<file path="src/rtl/fetch_queue.sv">
// fetch_queue: in-order {pc, instr} buffer between the IFU and decode, with flush on redirect.
// Ports: clk, reset (async, active-low); push_valid/push_pc/push_instr/push_ready from the IFU;
// flush discards every entry; pop_ready/pop_valid/pop_pc/pop_instr/pop_pc_plus_4 toward decode;
// count is the occupancy. Defining FETCH_QUEUE_STATS_EN adds the saturating counters
// stat_full_cycles, stat_flushes and stat_dropped.
module fetch_queue #(
  parameter int          DEPTH     = 4,
  parameter logic [31:0] NOP_INSTR = 32'h0000_0013
) (
  input  logic                     clk,
  input  logic                     reset,
  input  logic                     push_valid,
  input  logic [31:0]              push_pc,
  input  logic [31:0]              push_instr,
  output logic                     push_ready,
  input  logic                     flush,
  input  logic                     pop_ready,
  output logic                     pop_valid,
  output logic [31:0]              pop_pc,
  output logic [31:0]              pop_instr,
  output logic [31:0]              pop_pc_plus_4,
  output logic [$clog2(DEPTH):0]   count
`ifdef FETCH_QUEUE_STATS_EN
  ,
  output logic [31:0]              stat_full_cycles,
  output logic [31:0]              stat_flushes,
  output logic [31:0]              stat_dropped
`endif
);
  localparam int AW = $clog2(DEPTH);
  logic [AW:0]   rd_ptr, wr_ptr;
  logic [31:0]   pc_mem    [DEPTH];
  logic [31:0]   instr_mem [DEPTH];
  logic          push_fire, pop_fire;
  // push_ready and pop_valid depend only on registered pointers, so decode never reaches the IFU combinationally
  always_comb begin
    count         = wr_ptr - rd_ptr;
    push_ready    = count != (AW+1)'(DEPTH);
    pop_valid     = count != '0;
    push_fire     = push_valid & push_ready & ~flush;
    pop_fire      = pop_valid & pop_ready & ~flush;
    pop_pc        = pop_valid ? pc_mem[rd_ptr[AW-1:0]] : 32'd0;
    pop_instr     = pop_valid ? instr_mem[rd_ptr[AW-1:0]] : NOP_INSTR;
    pop_pc_plus_4 = pop_pc + 32'd4;
  end
  always_ff @(posedge clk or negedge reset)
    if (!reset) begin
      rd_ptr <= '0;
      wr_ptr <= '0;
    end else if (flush) begin
      wr_ptr <= rd_ptr;
    end else begin
      if (push_fire) wr_ptr <= wr_ptr + (AW+1)'(1);
      if (pop_fire)  rd_ptr <= rd_ptr + (AW+1)'(1);
    end
  always_ff @(posedge clk)
    if (push_fire) begin
      pc_mem[wr_ptr[AW-1:0]]    <= push_pc;
      instr_mem[wr_ptr[AW-1:0]] <= push_instr;
    end
`ifdef FETCH_QUEUE_STATS_EN
  function automatic logic [31:0] sat_add(input logic [31:0] a, input logic [31:0] b);
    logic [32:0] s;
    s = {1'b0, a} + {1'b0, b};
    return s[32] ? 32'hFFFF_FFFF : s[31:0];
  endfunction
  always_ff @(posedge clk or negedge reset)
    if (!reset) begin
      stat_full_cycles <= '0;
      stat_flushes     <= '0;
      stat_dropped     <= '0;
    end else begin
      if (!push_ready) stat_full_cycles <= sat_add(stat_full_cycles, 32'd1);
      if (flush) begin
        stat_flushes <= sat_add(stat_flushes, 32'd1);
        stat_dropped <= sat_add(stat_dropped, 32'(count) + 32'(push_valid));
      end
    end
`endif
endmodule

</file>
<file path="config.mk">
export PLATFORM = asap7
export DESIGN_NAME = fetch_queue
export DESIGN_NICKNAME = d
export VERILOG_FILES = /design/src/rtl/fetch_queue.sv
export SDC_FILE = /design/constraint.sdc
export NUM_CORES = 1
export LEC_CHECK = 0
export BUFFER_PORTS_ARGS = -buffer_cell BUFx2_ASAP7_75t_R
export CORE_UTILIZATION = 65
export CORNER = BC
export CTS_BUF_LIST = BUFx8_ASAP7_75t_R
export DETAILED_ROUTE_END_ITERATION = 7
export PLACE_DENSITY = 0.95
export SYNTH_ARGS = -nofsm -noshare
export SYNTH_HDL_FRONTEND = slang
export SYNTH_SLANG_ARGS = --single-unit
</file>
<file path="constraint.sdc">
# times in ps, capacitances in fF
create_clock -name clk -period 702 [get_ports clk]
set_input_delay 105.3 -clock clk [delete_from_list [all_inputs] [get_ports clk]]
set_output_delay 105.3 -clock clk [all_outputs]
set_load 3 [all_outputs]
</file>
After elaboration in Yosys (flattened, before gate mapping)
Memory sizes are Yosys's and may differ from the RTL's.
Cells that the tools add are included.
{ "totals": {"latchBits": 0, "word_cells": 23, "regBits": 6, "out_inout_bits": 101, "rom_bits": 0, "mem_count": 2, "mem_bits_rw": 256} }
{ "classes": {"mux": 6, "eq_ne": 1, "n_reduce_logical": 3, "shifts": 0, "div": 0, "mul": 0, "bitwise_logic": 5, "n_addsub": 4, "magnitude_cmp": 0} }
{ "memory_table": {"columns": ["name", "words", "width", "rd", "rd_clocked_by_memory_dff", "wr", "line", "text"], "rows": [
  ["instr_mem", 4, 32, 1, 0, 1, "33", "logic [31:0] instr_mem [DEPTH];"],
  ["pc_mem", 4, 32, 1, 0, 1, "32", "logic [31:0] pc_mem [DEPTH];"]
]} }
{ "ops": {"columns": ["op", "count"], "rows": [
  ["two-way mux 32 bit", 2],
  ["adder 32 x 3 -> 32 bit, second input constant", 1],
  ["adder 3 x 1 -> 3 bit, second input constant", 2],
  ["two-way mux 3 bit", 2],
  ["AND 1 bit", 4],
  ["!= test 3 bit, second input constant", 1],
  ["nonzero test 3 bit", 1],
  ["subtractor 3 bit", 1],
  ["two-way mux 1 bit", 2],
  ["AND reduction 2 bit", 1],
  ["nonzero test 2 bit", 1],
  ["NOT 1 bit", 1]
]} }

Depth between registers and ports, before layout
Gate-level depths: netlist of the first run.
{ "logic_depth": {"word_depth": 6, "ltp_mapped": 17, "mapped_depth_nobuf": 11} }

Least setup slack after synthesis of the first run
No wires, ideal clock.
{ "synth_path": {"kind": "register to output", "start": "register rd_ptr[0]", "end": "output pop_pc_plus_4[25]", "path_stages_with_launch": 17, "required_ps": 596.7, "slack_ps": 192.0, "path_buffers": 5, "t_arrival_ps": 404.7, "path_cell_list": "DFFASRHQNx1 > INVx1 > BUFx2 > BUFx2 > BUFx2 > BUFx2 > NAND2x1 > FAx1 > XNOR2x1 > XOR2x2 > INVx3 > BUFx12f > OA222x2 > AND4x2 > AND5x2 > AND5x2 > XOR2x1"} }
{ "synth_via": {"elab_chain_cells": 4, "word_cells_on_any_way": 5} }
{ "synth_lines": {"columns": ["element", "line", "text"], "rows": [
  ["from (decl)", "31", "logic [AW:0] rd_ptr, wr_ptr;"],
  ["from (signal assigned)", "54", "if (pop_fire) rd_ptr <= rd_ptr + (AW+1)'(1);"],
  ["subtractor 3 bit", "37", "count = wr_ptr - rd_ptr;"],
  ["net count[2]", "22", "output logic [$clog2(DEPTH):0] count"],
  ["nonzero test 3 bit", "39", "pop_valid = count != '0;"],
  ["two-way mux 32 bit", "42", "pop_pc = pop_valid ? pc_mem[rd_ptr[AW-1:0]] : 32'd0;"],
  ["adder 32 x 3 -> 32 bit", "44", "pop_pc_plus_4 = pop_pc + 32'd4;"],
  ["to (decl)", "21", "output logic [31:0] pop_pc_plus_4,"]
]} }
The timed path passes the listed nets, and every way through them passes these cells.

Worst setup path after layout of the first run
{ "layout_path": {"start": "register rd_ptr[1]", "end": "output pop_pc_plus_4[26]"} }
{ "layout_via": {"elab_chain_cells": 4, "word_cells_on_any_way": 5} }
{ "layout_lines": {"columns": ["element", "line"], "rows": [
  ["subtractor 3 bit", "37"],
  ["nonzero test 3 bit", "39"],
  ["two-way mux 32 bit (*)", "42"],
  ["adder 32 x 3 -> 32 bit (*)", "44"]
]} }
Mark *: on every way between the ends. The rest lies on a longest branch, timed or not.

==> impl_metrics.py, run 1 <==
metrics = {
    "routing": {
        "antenna_left": 0,
        "drtPass1Iterations": 4,
        "routed_wl_um": 3530,
        "remaining_drc_errors": 0,
        "wl_per_cell_um": 2.06,
        "drt-vias-per-instance": 7.44,
        "drt_iter0_markers": 394,
        "vias": 12700,
    },
    "worst_setup_path": {
        "worstPathArrival_ps": 552,
        "crit_type": "reg -> out",
        "slowest_stage": "DFFASRHQNx1",
        "crit_path_cell_trace": "BUFx6f, BUFx6f, AND2x2, AO211x2, AOI22x1, AND3x2, AND4x2, AND4x1, XOR2x1, BUFx2",
        "crit_top_cell": "BUFx6f",
        "cp-start-kind": "flop",
        "critPathMaxFanout": 128,
        "end_kind": "output port",
        "ff2ff_path_depth": 10,
        "crit_required_ps": 597,
        "critPathMaxStageDelay_ps": 51,
    },
    "clock_network": {
        "clock-sinks": 262,
        "numCtsBuffers": 30,
        "postCtsSetupRepairBufs": 0,
        "clk_latency_ps": 63,
        "cts_root_buf": "BUFx8",
        "clk_pin_slew_worst_paths_ps": 12,
        "ctsResizeCount": 0,
        "cts_hold_buf": 0,
        "tritoncts": "built",
        "clk_path_buf_depth": 3,
        "htreeDepth": 1,
    },
    "global_routing": {
        "grt_pass1_vias": 11900,
        "grt_start_max_net_pins": 129,
        "grt_pass1_wl_um": 5680,
        "grtUsageTotal_pct": 11.7,
        "grt-ovfl-total": 0,
    },
    "placed_design": {
        "post-dp-hpwl_um": 2240,
        "place_inst": 1658,
        "placed_area_um2": 194,
        "port_buffers": 169,
        "gp_congestion": 0.547,
    },
    "sta": {
        "timing.final.crit_period_ps": 658,
        "finalCritPeriodShare_pct": 93.7,
        "setup_viol": 0,
        "slew_viol_final": 0,
        "worstMarginPinSlew_ps": 258,
        "finalHoldViolCount": 0,
        "setup_tns_ps": 0,
        "finClkSkew_ps": 3.38,
        "fmax_ghz": 1.52,
        "rsz0062_at_grt": "no",
        "relSlewSlack_pct": 19.5,
    },
    "synthesis": {
        "synthAdderAreaFrac_pct": 0.109,
        "synth_comb_area_leader": "compound AO/OA/AOI/OAI gates",
        "avgSynthCellArea_um2": 0.127,
        "synth-compound-area-share_pct": 24.5,
        "yosysTopAreaCell": "DFFHQNx1",
        "synthCells": 1471,
        "synthDistinctLibCells": 36,
        "synth_seq_area_share_pct": 41.1,
        "synth-simple-area-share_pct": 22.9,
        "ys_warn_count": 1,
        "synthTopCellsByArea": "DFFHQNx1 (40%), AO21x1 (12%), NOR2x1 (12%), OA211x2 (6.9%), NAND2x1 (6.0%)",
        "ys_seq_elements": 262,
        "synth_top_area_share_pct": 39.9,
        "synth_area_um2": 187,
        "synth-xor-area-share_pct": 3.23,
    },
    "cells_and_area": {
        "n_antenna_cell": 0,
        "final_net_count": 1638,
        "drive_above_1_share_pct": 30.5,
        "syn2layout_area_growth_pct": 8.31,
        "nFillCells": 1336,
        "register_area_um2": 76.9,
        "multi_input_area_um2": 95.3,
        "final_cells": 1714,
        "final_area_um2": 202,
    },
    "floorplan": {
        "core-area_um2": 283,
        "num_io_pins": 170,
        "row_count": 62,
        "die_h_um": 19.0,
        "dieArea_um2": 359,
        "die_x_um": 19.0,
        "start_util_pct": 66.1,
    },
    "min_path": {
        "hold_class": "in -> async",
    },
    "outcome": {
        "outcome": "finished clean",
    },
    "flow_run": {
        "drv_cap": 0,
    },
}
-- metal layers --
metal / vias to the layer above / wire [µm] / track usage (%)
M7: - / 0 / 0
M6: 0 / 1 / 0
M5: 2 / 171 / 3.62
M4: 172 / 393 / 3.05
M3: 817 / 1730 / 24.1
M2: 6723 / 1240 / 26.0
M1: 5030 / - / -
-- kinds of logic after synthesis --
logic type,Yosys count
AOI/OAI and AO/OA,451
other,1
buffers and inverters,238
adders and majority gates,1
DFF,262
xor gates and xnor gates,37
and+or+nand+nor,481
-- through the flow --
| stage | util [%] | hold slack [ps] | worst slack [ps] |
|---|---|---|---|
| 2_1_floorplan | - | 44.9 | 192 |
| 3_3_place_gp | 68.7 | 45.8 | 186 |
| 3_5_place_dp | 68.7 | 47.4 | 179 |
| 4_1_cts | 71.3 | 35.2 | 110 |
| 5_1_grt | 71.6 | 33.2 | 33.8 |
| 6_report | 71.6 | 36.5 | 44.5 |
-- final cells by class --
type | instances | share of cell area (%)
clock inverters | 16 | 0.389
well taps | 124 | 1.79
inverters | 121 | 2.63
multi-input cells | 970 | 47.1
repair buffers | 177 | 6.72
clock buffers | 38 | 3.28
flip-flops and latches | 262 | 38.0
tie cells | 6 | 0.130
-- final timing paths --
check | to | from | slack (ps)
setup / recovery | pop_pc_plus_4[26] | rd_ptr[1] | 44
hold / removal | rd_ptr[1] | reset | 37
setup reg to reg | instr_mem[1][16] | wr_ptr[1] | 282
hold reg to reg | instr_mem[0][2] | instr_mem[0][2] | 48
max in group asynchronous | rd_ptr[2] | reset | 652
min in group clk | instr_mem[0][2] | instr_mem[0][2] | 48
-- registers in the layout (all words and copies together), names as in the netlist --
signal     count
instr_mem    128
rd_ptr         3
wr_ptr         3
pc_mem       128
-- placed cells by master (no fill, tap or decap), types with 9 or more instances in the layout --
cell,n
AND2x2,37
AND3x1,15
AO21x1,266
BUFx2,169
BUFx8,38
DFFHQNx1,256
INVx1,133
NAND2x1,128
NOR2x1,258
OA211x2,111
OA21x2,40
OA22x2,9
OAI21x1,9
OR2x2,16
XNOR2x2,14
XOR2x2,16
-- cells in the mapped netlist, drive strengths merged --
cell and count:
AO211 8, OAI21 9, AND3 19, AOI22 3, TIEHI 1, XNOR2 17, NAND2 128, BUF 117
AND4 12, DFFHQN 256, DFFASRHQN 6, XOR2 20, OA21 40, OR3 3, AOI21 1, AND5 6
OA211 111, AND2 38, OA222 4, AO21 266, INV 121, OA22 9, OR5 1, NOR2 258
FA 1, OR2 16
-- critical path: cells and delay by family, from the launching register on --
kind	cells	cell delay [ps]
compound gates	2	42
xor+xnor	1	16
buf+inv	3	106
flops	1	51
simple gates	4	154
Power of run 1 is left out: the tool's default activity adds up to more than one toggle a clock period on the data nets, which glitch-free logic cannot reach.
==> run 2, diff against run 1 <==
Settings changed: PLACE_DENSITY 0.95 to 0.89.
==> run 2 against run 1 <==
Flip-flop and latch count unchanged. Largest cell class unchanged. Utilization down 0.23 points. Critical path depth unchanged. Maximum frequency up 6.2%. First-iteration DRC count down 30%. Non-clock buffer count down 2. Die area unchanged.
==> impl_metrics.py, run 2 (same netlist as run 1, synthesis figures left out) <==
metrics = {
    "outcome": {
        "outcome": "finished clean",
    },
    "clock_network": {
        "tritoncts": "built",
        "clock-sinks": 262,
        "clk_path_buf_depth": 3,
        "ctsResizeCount": 0,
        "postCtsSetupRepairBufs": 0,
        "numCtsBuffers": 30,
        "cts_root_buf": "BUFx8",
        "clk_latency_ps": 64,
        "cts_hold_buf": 0,
        "htreeDepth": 1,
        "clk_pin_slew_worst_paths_ps": 13,
    },
    "cells_and_area": {
        "mostFrequentLayoutCells": "AO21x1 (266), NOR2x1 (258), DFFHQNx1 (256)",
        "n_antenna_cell": 0,
        "syn2layout_area_growth_pct": 7.96,
        "mostFrequentLayoutCell": "AO21x1",
        "drive_above_1_share_pct": 30.5,
        "final_area_um2": 202,
        "final_net_count": 1636,
    },
    "sta": {
        "timing.final.crit_period_ps": 619,
        "relSlewSlack_pct": 7.59,
        "finalHoldViolCount": 0,
        "fmax_ghz": 1.62,
        "setup_viol": 0,
        "slew_viol_final": 0,
        "rsz0062_at_grt": "no",
        "finClkSkew_ps": 4.40,
        "setup_ws_ps": 82.8,
        "worstMarginPinSlew_ps": 296,
        "finalCritPeriodShare_pct": 88.2,
        "setup_tns_ps": 0,
        "holdWs_ps": 36.1,
    },
    "routing": {
        "remaining_drc_errors": 0,
        "drtPass1Iterations": 4,
        "drt_iter0_markers": 274,
        "antenna_left": 0,
        "routed_wl_um": 3460,
        "wl_per_cell_um": 2.03,
        "route.m4.wl_um": 406,
        "drt-vias-per-instance": 7.37,
        "vias": 12600,
        "route.m3.wl_um": 1640,
        "wl_m2_um": 1280,
    },
    "placed_design": {
        "placed_area_um2": 194,
        "gp_congestion": 0.550,
        "pre_cts_ws_ps": 181,
        "port_buffers": 169,
        "post-dp-hpwl_um": 2160,
    },
    "worst_setup_path": {
        "worstPathArrival_ps": 514,
        "end_kind": "output port",
        "critPathMaxFanout": 132,
        "critPathMaxStageDelay_ps": 51,
        "crit_required_ps": 597,
        "crit_path_cell_trace": "BUFx6f, BUFx6f, NAND2x1, OA211x2, AO21x1, AND5x1, AND3x1, AND4x2, XOR2x2, BUFx2",
        "crit_top_cell": "BUFx6f",
        "crit_type": "reg -> out",
        "slowest_stage": "DFFASRHQNx1",
        "cp-start-kind": "flop",
    },
    "min_path": {
        "hold_class": "in -> async",
    },
    "flow_run": {
        "drv_cap": 0,
    },
    "floorplan": {
        "start_util_pct": 66.1,
        "row_count": 62,
        "dieArea_um2": 359,
        "core-area_um2": 283,
        "num_io_pins": 170,
        "die_x_um": 19.0,
        "die_h_um": 19.0,
    },
    "global_routing": {
        "grt_pass1_vias": 11400,
        "grtUsageTotal_pct": 11.4,
        "grt-ovfl-total": 0,
        "grt_start_max_net_pins": 133,
        "grt_pass1_wl_um": 5530,
    },
}
[run 2: cell count changes in the layout (fill, tap and decap cells not counted)]
cell / delta
BUFx16f: -1
BUFx3: -1
BUFx8: -1
INVx1: -3
INVx2: +1
INVx3: -1
INVx4: +1
[run 2: stage by stage]
stage | std cells | util (%)
5_1_grt | 1709 | 71.3
3_5_place_dp | 1657 | 68.7
6_report | 1709 | 71.3
4_1_cts | 1708 | 71.2
3_3_place_gp | 1657 | 68.7
2_1_floorplan | 1476 | -
[run 2: layout make-up]
type,instances,area [µm²]
Multi-Input combinational cell,970,95.3
Clock inverter,14,0.729
Tie cell,6,0.262
Timing Repair Buffer,175,13.2
Sequential cell,262,76.9
Fill cell,1427,81.1
Tap cell,124,3.62
Clock buffer,37,6.47
Inverter,121,5.32
[run 2: worst paths after layout]
path,startpoint,to,slack (ps),cells after the start
worst min-delay path,reset,rd_ptr[2],36,1
worst min register to register,instr_mem[0][2],instr_mem[0][2],47,2
min in group clk,instr_mem[0][2],instr_mem[0][2],47,2
worst max register to register,wr_ptr[1],instr_mem[0][28],268,10
max in group asynchronous,reset,wr_ptr[1],653,1
worst max-delay path,rd_ptr[1],pop_pc_plus_4[27],83,10
[run 2: layer usage]
metal	share of wire [%]	track usage [%]
M7	0	0
M6	0	0
M5	4.0	2.77
M4	12	2.77
M3	47	23.0
M2	37	27.2
[run 2: critical path: cells and delay by family (launching register included)]
| kind | cells | cell delay [ps] |
|---|---|---|
| AND/OR/NAND/NOR | 4 | 124 |
| buffers and inverters | 3 | 98 |
| flip-flops | 1 | 51 |
| AO/OA/AOI/OAI | 2 | 41 |
| XOR/XNOR | 1 | 25 |
Power of run 2 is left out for the same reason.
